<file path="config.mk">
export PLATFORM = ihp-sg13g2
export DESIGN_NAME = multi_shift_register
export DESIGN_NICKNAME = d
export VERILOG_FILES = /design/src/rtl/multi_shift_pkg.sv /design/src/rtl/shift_step.sv /design/src/rtl/multi_shift_register.sv
export SDC_FILE = /design/constraint.sdc
export NUM_CORES = 1
export LEC_CHECK = 0
export ABC_AREA = 1
export BUFFER_PORTS_ARGS = -buffer_cell sg13g2_buf_2
export CORE_MARGIN = 22
export CORE_UTILIZATION = 50
export CTS_BUF_LIST = sg13g2_buf_16
export CTS_CLUSTER_DIAMETER = 100
export CTS_CLUSTER_SIZE = 5
export DETAILED_ROUTE_END_ITERATION = 16
export GPL_TIMING_DRIVEN = 0
export PLACE_DENSITY_LB_ADDON = 0.3
export SLEW_MARGIN = 10
export SYNTH_ARGS = -nofsm -noshare
export SYNTH_HDL_FRONTEND = slang
export SYNTH_HIERARCHICAL = 1
export SYNTH_SLANG_ARGS = --single-unit
export TNS_END_PERCENT = 50
</file>
<file path="constraint.sdc">
create_clock -name clock -period 0.9 [get_ports clock]
set_input_delay 0.045 -clock clock [delete_from_list [all_inputs] [get_ports clock]]
set_output_delay 0.045 -clock clock [all_outputs]
set_load 0.005 [all_outputs]
</file>
<file path="src/rtl/multi_shift_pkg.sv">
// multi_shift_pkg: shift mode and FSM state encodings shared by the shift register.
package multi_shift_pkg;
   typedef enum logic [2:0] {
      OP_HOLD = 3'b000,
      OP_SLL  = 3'b001,
      OP_SRL  = 3'b010,
      OP_SRA  = 3'b011,
      OP_ROL  = 3'b100,
      OP_ROR  = 3'b101
   } shift_op_t;
   typedef enum logic [1:0] {
      IDLE  = 2'd0,
      SHIFT = 2'd1,
      DONE  = 2'd2
   } shift_state_t;
endpackage

</file>
<file path="src/rtl/shift_step.sv">
// shift_step: combinational single-position shifter for all shift modes.
module shift_step
   import multi_shift_pkg::*;
#(
   parameter int WIDTH = 16
) (
   input  logic [WIDTH-1:0] word,
   input  shift_op_t        op,
   input  logic             serial_in,
   output logic [WIDTH-1:0] next_word,
   output logic             out_bit
);
   always_comb begin
      next_word = word;
      out_bit   = 1'b0;
      case (op)
         OP_SLL: begin
            next_word = {word[WIDTH-2:0], serial_in};
            out_bit   = word[WIDTH-1];
         end
         OP_SRL: begin
            next_word = {serial_in, word[WIDTH-1:1]};
            out_bit   = word[0];
         end
         OP_SRA: begin
            next_word = {word[WIDTH-1], word[WIDTH-1:1]};
            out_bit   = word[0];
         end
         OP_ROL: begin
            next_word = {word[WIDTH-2:0], word[WIDTH-1]};
            out_bit   = word[WIDTH-1];
         end
         OP_ROR: begin
            next_word = {word[0], word[WIDTH-1:1]};
            out_bit   = word[0];
         end
         default: begin
            next_word = word;
            out_bit   = 1'b0;
         end
      endcase
   end
endmodule

</file>
<file path="src/rtl/multi_shift_register.sv">
// multi_shift_register: loadable register with bit-serial multi-position shift
// under a start/busy/done handshake.
module multi_shift_register
   import multi_shift_pkg::*;
#(
   parameter int WIDTH     = 16,
   parameter int AMT_WIDTH = $clog2(WIDTH) + 1
) (
   input  logic                 clock,
   input  logic                 reg_reset_n,
   input  logic [WIDTH-1:0]     reg_in,
   input  logic                 reg_wr,
   input  logic                 start,
   input  logic [2:0]           op,
   input  logic [AMT_WIDTH-1:0] amount,
   input  logic                 serial_in,
   output logic [WIDTH-1:0]     reg_out,
   output logic                 serial_out,
   output logic                 busy,
   output logic                 done
);
   shift_state_t         state;
   shift_op_t            op_q;
   logic [AMT_WIDTH-1:0] count;
   logic [WIDTH-1:0]     next_word;
   logic                 out_bit;

   shift_step #(.WIDTH(WIDTH)) u_step (
      .word      (reg_out),
      .op        (op_q),
      .serial_in (serial_in),
      .next_word (next_word),
      .out_bit   (out_bit)
   );

   // busy mirrors state != IDLE but is kept as its own flop so every output is registered
   always_ff @(posedge clock or negedge reg_reset_n) begin
      if (!reg_reset_n) begin
         state      <= IDLE;
         op_q       <= OP_HOLD;
         count      <= '0;
         reg_out    <= '0;
         serial_out <= 1'b0;
         busy       <= 1'b0;
         done       <= 1'b0;
      end else begin
         done <= 1'b0;
         case (state)
            IDLE: begin
               if (reg_wr) begin
                  reg_out    <= reg_in;
                  serial_out <= 1'b0;
               end else if (start) begin
                  op_q  <= shift_op_t'(op);
                  count <= amount;
                  busy  <= 1'b1;
                  state <= (amount == '0) ? DONE : SHIFT;
                  done  <= (amount == '0);
               end
            end
            SHIFT: begin
               if (reg_wr) begin
                  reg_out    <= reg_in;
                  serial_out <= 1'b0;
                  busy       <= 1'b0;
                  state      <= IDLE;
               end else begin
                  reg_out    <= next_word;
                  serial_out <= out_bit;
                  count      <= count - 1'b1;
                  state      <= (count == AMT_WIDTH'(1)) ? DONE : SHIFT;
                  done       <= (count == AMT_WIDTH'(1));
               end
            end
            DONE: begin
               if (reg_wr) begin
                  reg_out    <= reg_in;
                  serial_out <= 1'b0;
               end
               busy  <= 1'b0;
               state <= IDLE;
            end
            default: begin
               busy  <= 1'b0;
               state <= IDLE;
            end
         endcase
      end
   end
endmodule

</file>
==> flow_summary.yaml, run 1 <==
status:
  status: "finished with violations"
  violations: "negative setup slack"
global_route:
  antenna_found_initial: 0
  grt-ovfl-total: 0
  grt_usage_pct: 7.68
  grt_pass1_vias: 2053
  grt_max_degree: 9
  grt_pass1_wl_um: 13300
worst_hold_path:
  worstHoldEndpoint: "op_q[1]"
  hold_path.startpoint: "op[1]"
  hold_path.class: "in -> reg"
  hold_depth: 2
synthesis:
  ys_types: 22
  synth-seq-cells: 29
  synth_top_area_share_pct: 41.7
  synthSimpleGateAreaFrac_pct: 30.9
  ys_warn_count: 4
  ys_top_cells_by_area: "dfrbpq_1, nand2_1, o21ai_1"
  synth_comb_area_leader: "simple AND/OR/NAND/NOR gates"
  seq_area_frac_synth_pct: 41.7
  avgSynthCellArea_um2: 13.6
  synth_nets: 280
  synth_top_area_cell: "dfrbpq_1"
  synth-xor-area-share_pct: 0
  synth_compound_area_share_pct: 17.3
  syn_inst: 251
  synthMuxAreaShare_pct: 1.60
  syn_area_mm2: 0.00341
setup_path:
  crit_fanout: 5
  reg2reg_from: "op_q[1]"
  cp.required_ns: 0.92
  start_kind: "flip-flop"
  path_class: "reg -> reg"
  end_kind: "flip-flop"
  reg2reg_to: "reg_out[2]"
  reg2reg_slack_ns: -0.15
  r2r_cells: 9
  crit_arrival_ns: 1.07
power:
  combPwrFrac_pct: 44.8
  cellLeakagePower_uw: 0.153
  seqPwrFrac_pct: 33.7
  p_sw_uw: 3110
  power_density_mw_per_mm2: 1940
  ir_drop_uv: 16000
  p_sw_share_pct: 33.5
  power_frac_clock_pct: 21.5
  intPower_uw: 6180
sta:
  drv_fanout: 0
  period_share_pct: 116
  worst_pin_slew_ns: 0.252
  finalCriticalPeriod_ns: 1.05
  fin_ws_ns: -0.147
  slew_violations: 0
  hold_violations: 0
  setup_viol: 18
  timing.fmax_ghz: 0.956
  grt_setup_unrepaired: "true"
  max_slew_margin_pct: 89.9
  clock_skew_ns: 0.00402
  fin_tns_setup_ns: -1.90
routing:
  drt-pass1-iter-count: 4
  wl_um: 8740
  vias: 2085
  wl_per_cell_um: 25.0
  drtIter0Drc: 173
  ant_nets: 0
  drc: 0
  viasPerCell: 5.97
floorplan:
  rows: 21
  num_tap_cells: 0
  core_mm2: 0.00652
  ios: 48
  die_y_um: 127
  die_width_um: 127
  dieArea_mm2: 0.0160
  start_util_pct: 52.3
finish:
  utilization_pct: 73.5
  antenna_cells: 0
  final_nets: 373
  fill_cells: 297
  drive_above_1_share_pct: 36.1
  synthToLayoutAreaGrowth_pct: 40.6
run:
  maxCapViolations: 0
clock_tree:
  clockRootBuffer: "buf_16"
  cts_tree: "built"
  cts_buffers: 9
  clockBufferDepth: 2
  h-tree-depth: 3
  clock_latency_ns: 0.16
  ctsHoldBuffers: 0
  cts.sinks: 29
  cts.clk_slew.worst_paths_ns: 0.02
placed_design:
  gp_congestion: 0.503
  dp_hpwl_um: 5790
  place_ws_ns: -0.567
  io_buffers: 47
==> metrics by stage <==
step           std cells  hold WS (ns)  total power (uW)  area (um2)
2_1_floorplan        251         0.142              5140        3410
3_3_place_gp         298         0.240              5950        3840
3_5_place_dp         312         0.242              6120        3940
4_1_cts              346        0.0717              8940        4720
5_1_grt              349        0.0679              9780        4790
6_report             349        0.0828              9290        4790
==> worst max-delay path by stage <==
stage                       start     endpoint  slack (ns)  cells past startpoint
after floorplan           op_q[1]  reg_out[12]       -0.04                      9
after global placement    op_q[1]   reg_out[9]       -0.16                      9
after detailed placement   reg_wr  reg_out[12]       -0.57                     10
after CTS                 op_q[0]  reg_out[15]       -0.08                      9
after global routing      op_q[0]   reg_out[2]       -0.22                     10
final                     op_q[1]   reg_out[2]       -0.15                      9
==> cell usage in the layout (no fill, tap or decap), types with 3 or more instances in the layout <==
| master | synthesis | final |
|---|---|---|
| inv_2 | 5 | 5 |
| buf_8 | 3 | 8 |
| nand2_1 | 57 | 50 |
| inv_1 | 14 | 20 |
| o21ai_1 | 41 | 41 |
| buf_16 | 1 | 12 |
| dfrbpq_2 | 0 | 5 |
| mux2_1 | 3 | 3 |
| buf_4 | 1 | 4 |
| nor2_1 | 29 | 20 |
| nor3_1 | 3 | 3 |
| buf_1 | 0 | 23 |
| a21oi_1 | 5 | 5 |
| nand3_1 | 10 | 10 |
| nor2_2 | 3 | 12 |
| a22oi_1 | 16 | 16 |
| nor2b_1 | 5 | 5 |
| buf_2 | 4 | 53 |
| dfrbpq_1 | 29 | 24 |
| nand2_2 | 17 | 24 |
==> logic make-up after synthesis <==
logic type             after synthesis
AOI/OAI and AO/OA                   62
buffers and inverters               29
DFF                                 29
muxes                                3
and+or+nand+nor                    128
==> layer usage <==
layer	global-route usage [%]	vias up	wire length, um
Metal3	11.6	95	3620
Metal2	20.3	936	4510
Metal1	-	1052	-
Metal4	0	2	591
Metal5	0	-	23
==> cell type report <==
type | instances | area, um2 | area share, %
inverters | 20 | 129 | 2.69
clock inverters | 7 | 38.1 | 0.795
multi-input cells | 193 | 1760 | 36.7
plain buffers | 9 | 181 | 3.79
clock buffers | 9 | 408 | 8.52
flip-flops and latches | 29 | 1430 | 29.8
repair buffers | 82 | 849 | 17.7
==> critical path, cell delays in order, from the launching register on <==
cell	delay, ns
dfrbpq_2	0.21
inv_2	0.04
nand3_1	0.05
nand2_2	0.11
nor2_2	0.10
buf_2	0.12
nand2_1	0.07
nand2_1	0.06
nor2_2	0.04
o21ai_1	0.10
==> Yosys cell counts (all sizes together) <==
cell / n
nand3b: 1
nand2: 74
a22oi: 16
dfrbpq: 29
a21oi: 5
nand2b: 2
nor2: 32
buf: 9
o21ai: 41
nand3: 10
mux2: 3
inv: 20
nor3: 4
nor2b: 5
==> power by group through the flow <==
| stage | sequential (uW) | combinational [uW] | clock (uW) |
|---|---|---|---|
| after floorplan | 2990 | 2140 | 0 |
| after global placement | 3110 | 2840 | 0 |
| after detailed placement | 3110 | 3010 | 0 |
| after CTS | 3120 | 3820 | 2000 |
| after global routing | 3200 | 4510 | 2070 |
| final | 3130 | 4160 | 1990 |
==> sequential cells by signal, indices dropped and copies added (netlist names) <==
name / cells
op_q: 3
busy: 1
reg_out: 16
count: 5
state: 2
done: 1
serial_out: 1
==> repair_timing <==
action | in CTS | in global routing
setup endpoints to repair | 26 | 25
setup buffers | 18 | 3
endpoints found under the hold margin | 0 | 0
gates resized for setup | 37 | 12
pin swaps | 14 | 8
Power figures use the tool's default switching activity.
==> run 2: changes to the inputs <==
--- a/config.mk
+++ b/config.mk
@@ -14,6 +14,7 @@
 export CTS_CLUSTER_SIZE = 5
 export DETAILED_ROUTE_END_ITERATION = 16
 export GPL_TIMING_DRIVEN = 0
+export MAX_ROUTING_LAYER = Metal4
 export PLACE_DENSITY_LB_ADDON = 0.3
 export SLEW_MARGIN = 10
 export SYNTH_ARGS = -nofsm -noshare
==> run 2 against run 1 <==
The run still ends with negative setup slack unresolved. Global-route usage rose by 3.0 points. Sequential power barely moved. Setup slack got worse by 0.0028 ns. Critical path type unchanged. Critical path depth did not move. Design area did not move. Wire length rose by 0.43%.
==> flow_summary.yaml, run 2 (synthesized netlist as in run 1, its figures left out) <==
status:
  status: "finished with violations"
  violations: "negative setup slack"
global_route:
  antenna_found_initial: 0
  grt_pass1_wl_um: 13400
  grt_max_degree: 9
  grt-ovfl-total: 0
  grt_usage_pct: 10.7
  grt_pass1_vias: 2057
setup_path:
  cp.required_ns: 0.92
  start_kind: "flip-flop"
  path_class: "reg -> reg"
  r2r_cells: 9
  crit_arrival_ns: 1.07
  end_kind: "flip-flop"
  crit_fanout: 5
finish:
  synthToLayoutAreaGrowth_pct: 40.6
  antenna_cells: 0
  final_area_mm2: 0.00479
  fill_cells: 297
  final_cells: 349
  top_regs: "reg_out: 16 flops, count: 5 flops, op_q: 3 flops"
  drive_above_1_share_pct: 36.1
  final_nets: 373
  final_common_cell: "buf_2"
  utilization_pct: 73.5
  largest_register_ffs: 16
  regMostFlops: "reg_out"
  mostFrequentLayoutCells: "buf_2, nand2_1, o21ai_1"
sta:
  timing.fmax_ghz: 0.953
  fin_ws_ns: -0.149
  setup_viol: 18
  hold_violations: 0
  worst_pin_slew_ns: 0.260
  whs_ns: 0.0830
  slew_violations: 0
  drv_fanout: 0
  max_slew_margin_pct: 89.6
  clock_skew_ns: 0.00404
  grt_setup_unrepaired: "true"
  finalCriticalPeriod_ns: 1.05
  period_share_pct: 117
placed_design:
  place_inst: 312
  dp_hpwl_um: 5790
  io_buffers: 47
  placed_area_mm2: 0.00394
  gp_congestion: 0.620
power:
  combPwrFrac_pct: 44.9
  p_sw_share_pct: 33.5
  power_frac_clock_pct: 21.4
  p_sw_uw: 3120
  seqPwrFrac_pct: 33.7
  ir_drop_uv: 16200
  intPower_uw: 6180
  total_power_uw: 9300
  power_density_mw_per_mm2: 1940
  cellLeakagePower_uw: 0.153
routing:
  metal2Wirelength_um: 4490
  viasPerCell: 6.01
  drtIter0Drc: 149
  drt-pass1-iter-count: 4
  wl_um: 8780
  wl_metal4_um: 571
  ant_nets: 0
  wl_per_cell_um: 25.2
  vias: 2096
  drc: 0
  metal3_length_um: 3720
worst_hold_path:
  hold_depth: 2
  hold_path.class: "in -> reg"
clock_tree:
  cts_buffers: 9
  clockBufferDepth: 2
  clockRootBuffer: "buf_16"
  clock_latency_ns: 0.16
  cts.clk_slew.worst_paths_ns: 0.02
  cts.sinks: 29
  h-tree-depth: 3
  cts_tree: "built"
floorplan:
  ios: 48
  dieArea_mm2: 0.0160
  start_util_pct: 52.3
  die_y_um: 127
  num_tap_cells: 0
  core_mm2: 0.00652
  rows: 21
  die_width_um: 127
run:
  maxCapViolations: 0
==> run 2: cell counts in the layout (fill, tap and decap cells not counted) <==
No cell type changed its count.
==> run 2: path summary, 6_finish.rpt <==
check	end	startpoint	slack, ns
max	reg_out[2]	op_q[1]	-0.15
min in group asynchronous	reg_out[2]	reg_reset_n	0.28
max in group asynchronous	serial_out	reg_reset_n	0.25
min reg2reg	busy	busy	0.29
max reg2reg	reg_out[2]	op_q[1]	-0.15
min	op_q[1]	op[1]	0.08
==> run 2: metal layers <==
metal	up-vias	track usage (%)	part of all wire, %
Metal3	95	11.6	42
Metal5	-	-	0
Metal2	950	20.4	51
Metal4	0	0	6.5
Metal1	1051	-	-
==> run 2: cell type report <==
class / instances / area [um2] / area share [%]
clock buffers: 9 / 408 / 8.52
multi-input cells: 193 / 1760 / 36.7
clock inverters: 7 / 38.1 / 0.795
plain buffers: 9 / 181 / 3.79
inverters: 20 / 129 / 2.69
flip-flops and latches: 29 / 1430 / 29.8
repair buffers: 82 / 849 / 17.7
==> run 2: power groups by stage <==
stage | logic [uW] | registers, uW | clock network, uW
floorplan | 2140 | 2990 | 0
global placement | 2840 | 3110 | 0
detailed placement | 3010 | 3110 | 0
CTS | 3820 | 3120 | 2000
global route | 4510 | 3200 | 2070
finish | 4170 | 3130 | 1990
==> run 2: repair_timing <==
action,4_1_cts,5_1_grt
pin swaps,14,8
cloned,0,0
gates resized for setup,37,12
setup buffers,18,3
hold buffers,0,0
endpoints found under the setup margin,26,25
==> run 2: worst max-delay path: stages (launching register included) <==
cell      delay (ns)
dfrbpq_2        0.21
inv_2           0.04
nand3_1         0.05
nand2_2         0.11
nor2_2          0.10
buf_2           0.12
nand2_1         0.07
nand2_1         0.06
nor2_2          0.04
o21ai_1         0.10
==> run 2: metrics by stage <==
stage	setup WS, ns	setup TNS, ns
after CTS	-0.0834	-1.12
after global placement	-0.161	-1.87
after detailed placement	-0.567	-8.62
after global routing	-0.219	-3.25
after floorplan	-0.0356	-0.342
final	-0.149	-1.92
==> run 3: changes to the inputs <==
--- a/config.mk
+++ b/config.mk
@@ -16,6 +16,7 @@
 export GPL_TIMING_DRIVEN = 0
 export MAX_ROUTING_LAYER = Metal4
 export PLACE_DENSITY_LB_ADDON = 0.3
+export SKIP_LAST_GASP = 1
 export SLEW_MARGIN = 10
 export SYNTH_ARGS = -nofsm -noshare
 export SYNTH_HDL_FRONTEND = slang
==> constraint.sdc (replaced) <==
create_clock -name clock -period 0.9 [get_ports clock]
set_input_delay 0.045 -clock clock [delete_from_list [all_inputs] [get_ports clock]]
set_output_delay 0.045 -clock clock [all_outputs]
set_load 0.01 [all_outputs]
==> run 3 against run 2 <==
The run still ends with negative setup slack unresolved. Setup slack got worse by 0.059 ns. Sequential power about the same. Die area did not move. Clock-buffer cell count unchanged. Non-clock buffer count rose by 3. Sequential share of layout area is 0.30 points lower. Critical path type unchanged. Largest power group unchanged. Highest routed layer unchanged.
==> flow_summary.yaml, run 3 (synthesized netlist as in run 1, its figures left out) <==
status:
  status: "finished with violations"
  violations: "negative setup slack"
floorplan:
  num_tap_cells: 0
  rows: 21
  ios: 48
  die_y_um: 127
  core_mm2: 0.00652
  dieArea_mm2: 0.0160
  die_width_um: 127
  start_util_pct: 52.3
setup_path:
  crit_arrival_ns: 1.14
  path_class: "reg -> reg"
  crit_fanout: 7
  reg2reg_from: "op_q[1]"
  cp.required_ns: 0.93
  startpoint: "op_q[1]"
  end_kind: "flip-flop"
  start_kind: "flip-flop"
worst_hold_path:
  hold_path.startpoint: "op[1]"
  hold_path.class: "in -> reg"
global_route:
  antenna_found_initial: 0
  grt_pass1_wl_um: 13500
  grt_pass1_vias: 2088
  grt-ovfl-total: 0
  grt_usage_pct: 10.8
  grt_max_degree: 9
power:
  cellLeakagePower_uw: 0.151
  ir_drop_uv: 17200
  power_density_mw_per_mm2: 1970
  total_power_uw: 9540
clock_tree:
  clockRootBuffer: "buf_16"
  clockBufferDepth: 2
  h-tree-depth: 3
  ctsHoldBuffers: 0
  cts_tree: "built"
  cts_buffers: 9
  clock_latency_ns: 0.16
  cts.clk_slew.worst_paths_ns: 0.02
  cts.sinks: 29
sta:
  fin_tns_setup_ns: -2.94
  fin_ws_ns: -0.208
  slew_violations: 0
  drv_fanout: 0
  timing.fmax_ghz: 0.902
  worst_pin_slew_ns: 0.271
  period_share_pct: 123
  hold_violations: 0
  clock_skew_ns: 0.00645
  setup_viol: 22
  whs_ns: 0.0751
  max_slew_margin_pct: 89.2
  grt_setup_unrepaired: "true"
  finalCriticalPeriod_ns: 1.11
placed_design:
  dp_hpwl_um: 5880
  gp_congestion: 0.621
  place_ws_ns: -0.585
  io_buffers: 47
routing:
  drc: 0
  wl_um: 9010
  viasPerCell: 5.91
  wl_per_cell_um: 25.6
  ant_nets: 0
  drtIter0Drc: 102
  vias: 2082
  drt-pass1-iter-count: 4
finish:
  antenna_cells: 0
  utilization_pct: 74.3
  top_regs: "reg_out: 16 flops, count: 5 flops, op_q: 3 flops"
  synthToLayoutAreaGrowth_pct: 42.0
  largest_register_ffs: 16
  mostFrequentLayoutCells: "buf_2, nand2_1, o21ai_1"
  regMostFlops: "reg_out"
  final_common_cell: "buf_2"
  drive_above_1_share_pct: 35.5
  final_nets: 376
run:
  maxCapViolations: 0
## run 3: cell count changes in the layout (fill, tap and decap cells not counted), sizes merged
| cell | delta |
|---|---|
| buf | +3 |
## run 3: cell type report
cell class	count	area [um2]
multi-input cells	193	1750
fillers	287	1670
flip-flops and latches	29	1430
repair buffers	85	891
clock buffers	9	408
plain buffers	9	196
inverters	20	129
clock inverters	7	38.1
## run 3: power breakdown
part           internal (uW)  switching (uW)  total (uW)
Sequential              2600             534        3140
Clock                   1470             537        2010
Combinational           2230            2160        4390
Total                   6310            3230        9540
## run 3: worst paths after layout
path | slack [ns] | end | cells past startpoint
max in group asynchronous | 0.26 | reg_out[15] | 3
worst min-delay path | 0.08 | op_q[1] | 2
worst min register to register | 0.29 | busy | 2
worst max register to register | -0.21 | reg_out[14] | 11
min in group asynchronous | 0.29 | reg_out[2] | 2
worst max-delay path | -0.21 | reg_out[14] | 11
## run 3: layer usage
layer	vias to the layer above	track usage (%)	wire, um
Metal5	-	-	0
Metal1	1057	-	-
Metal2	920	20.7	4560
Metal4	0	0	706
Metal3	105	11.4	3740
## run 3: stage by stage
step,instance area [um2],cells
floorplan,3410,251
global placement,3840,298
detailed placement,3940,312
CTS,4680,344
global route,4840,352
finish,4840,352
## run 3: critical path: stages, from the launching register on
cell and delay, ns:
dfrbpq_2 0.21, buf_8 0.09, nand2_2 0.04, nand2_2 0.09
nor2_2 0.10, buf_8 0.10, buf_16 0.07, buf_8 0.07
nand2_2 0.04, nand2_2 0.04, nor2_2 0.03, o21ai_1 0.08
## run 3: timing repair
action / CTS / global route
setup buffers: 16 / 10
hold endpoints to repair: 0 / 0
pin swaps: 8 / 7
gates resized for setup: 31 / 13
setup endpoints to repair: 25 / 26
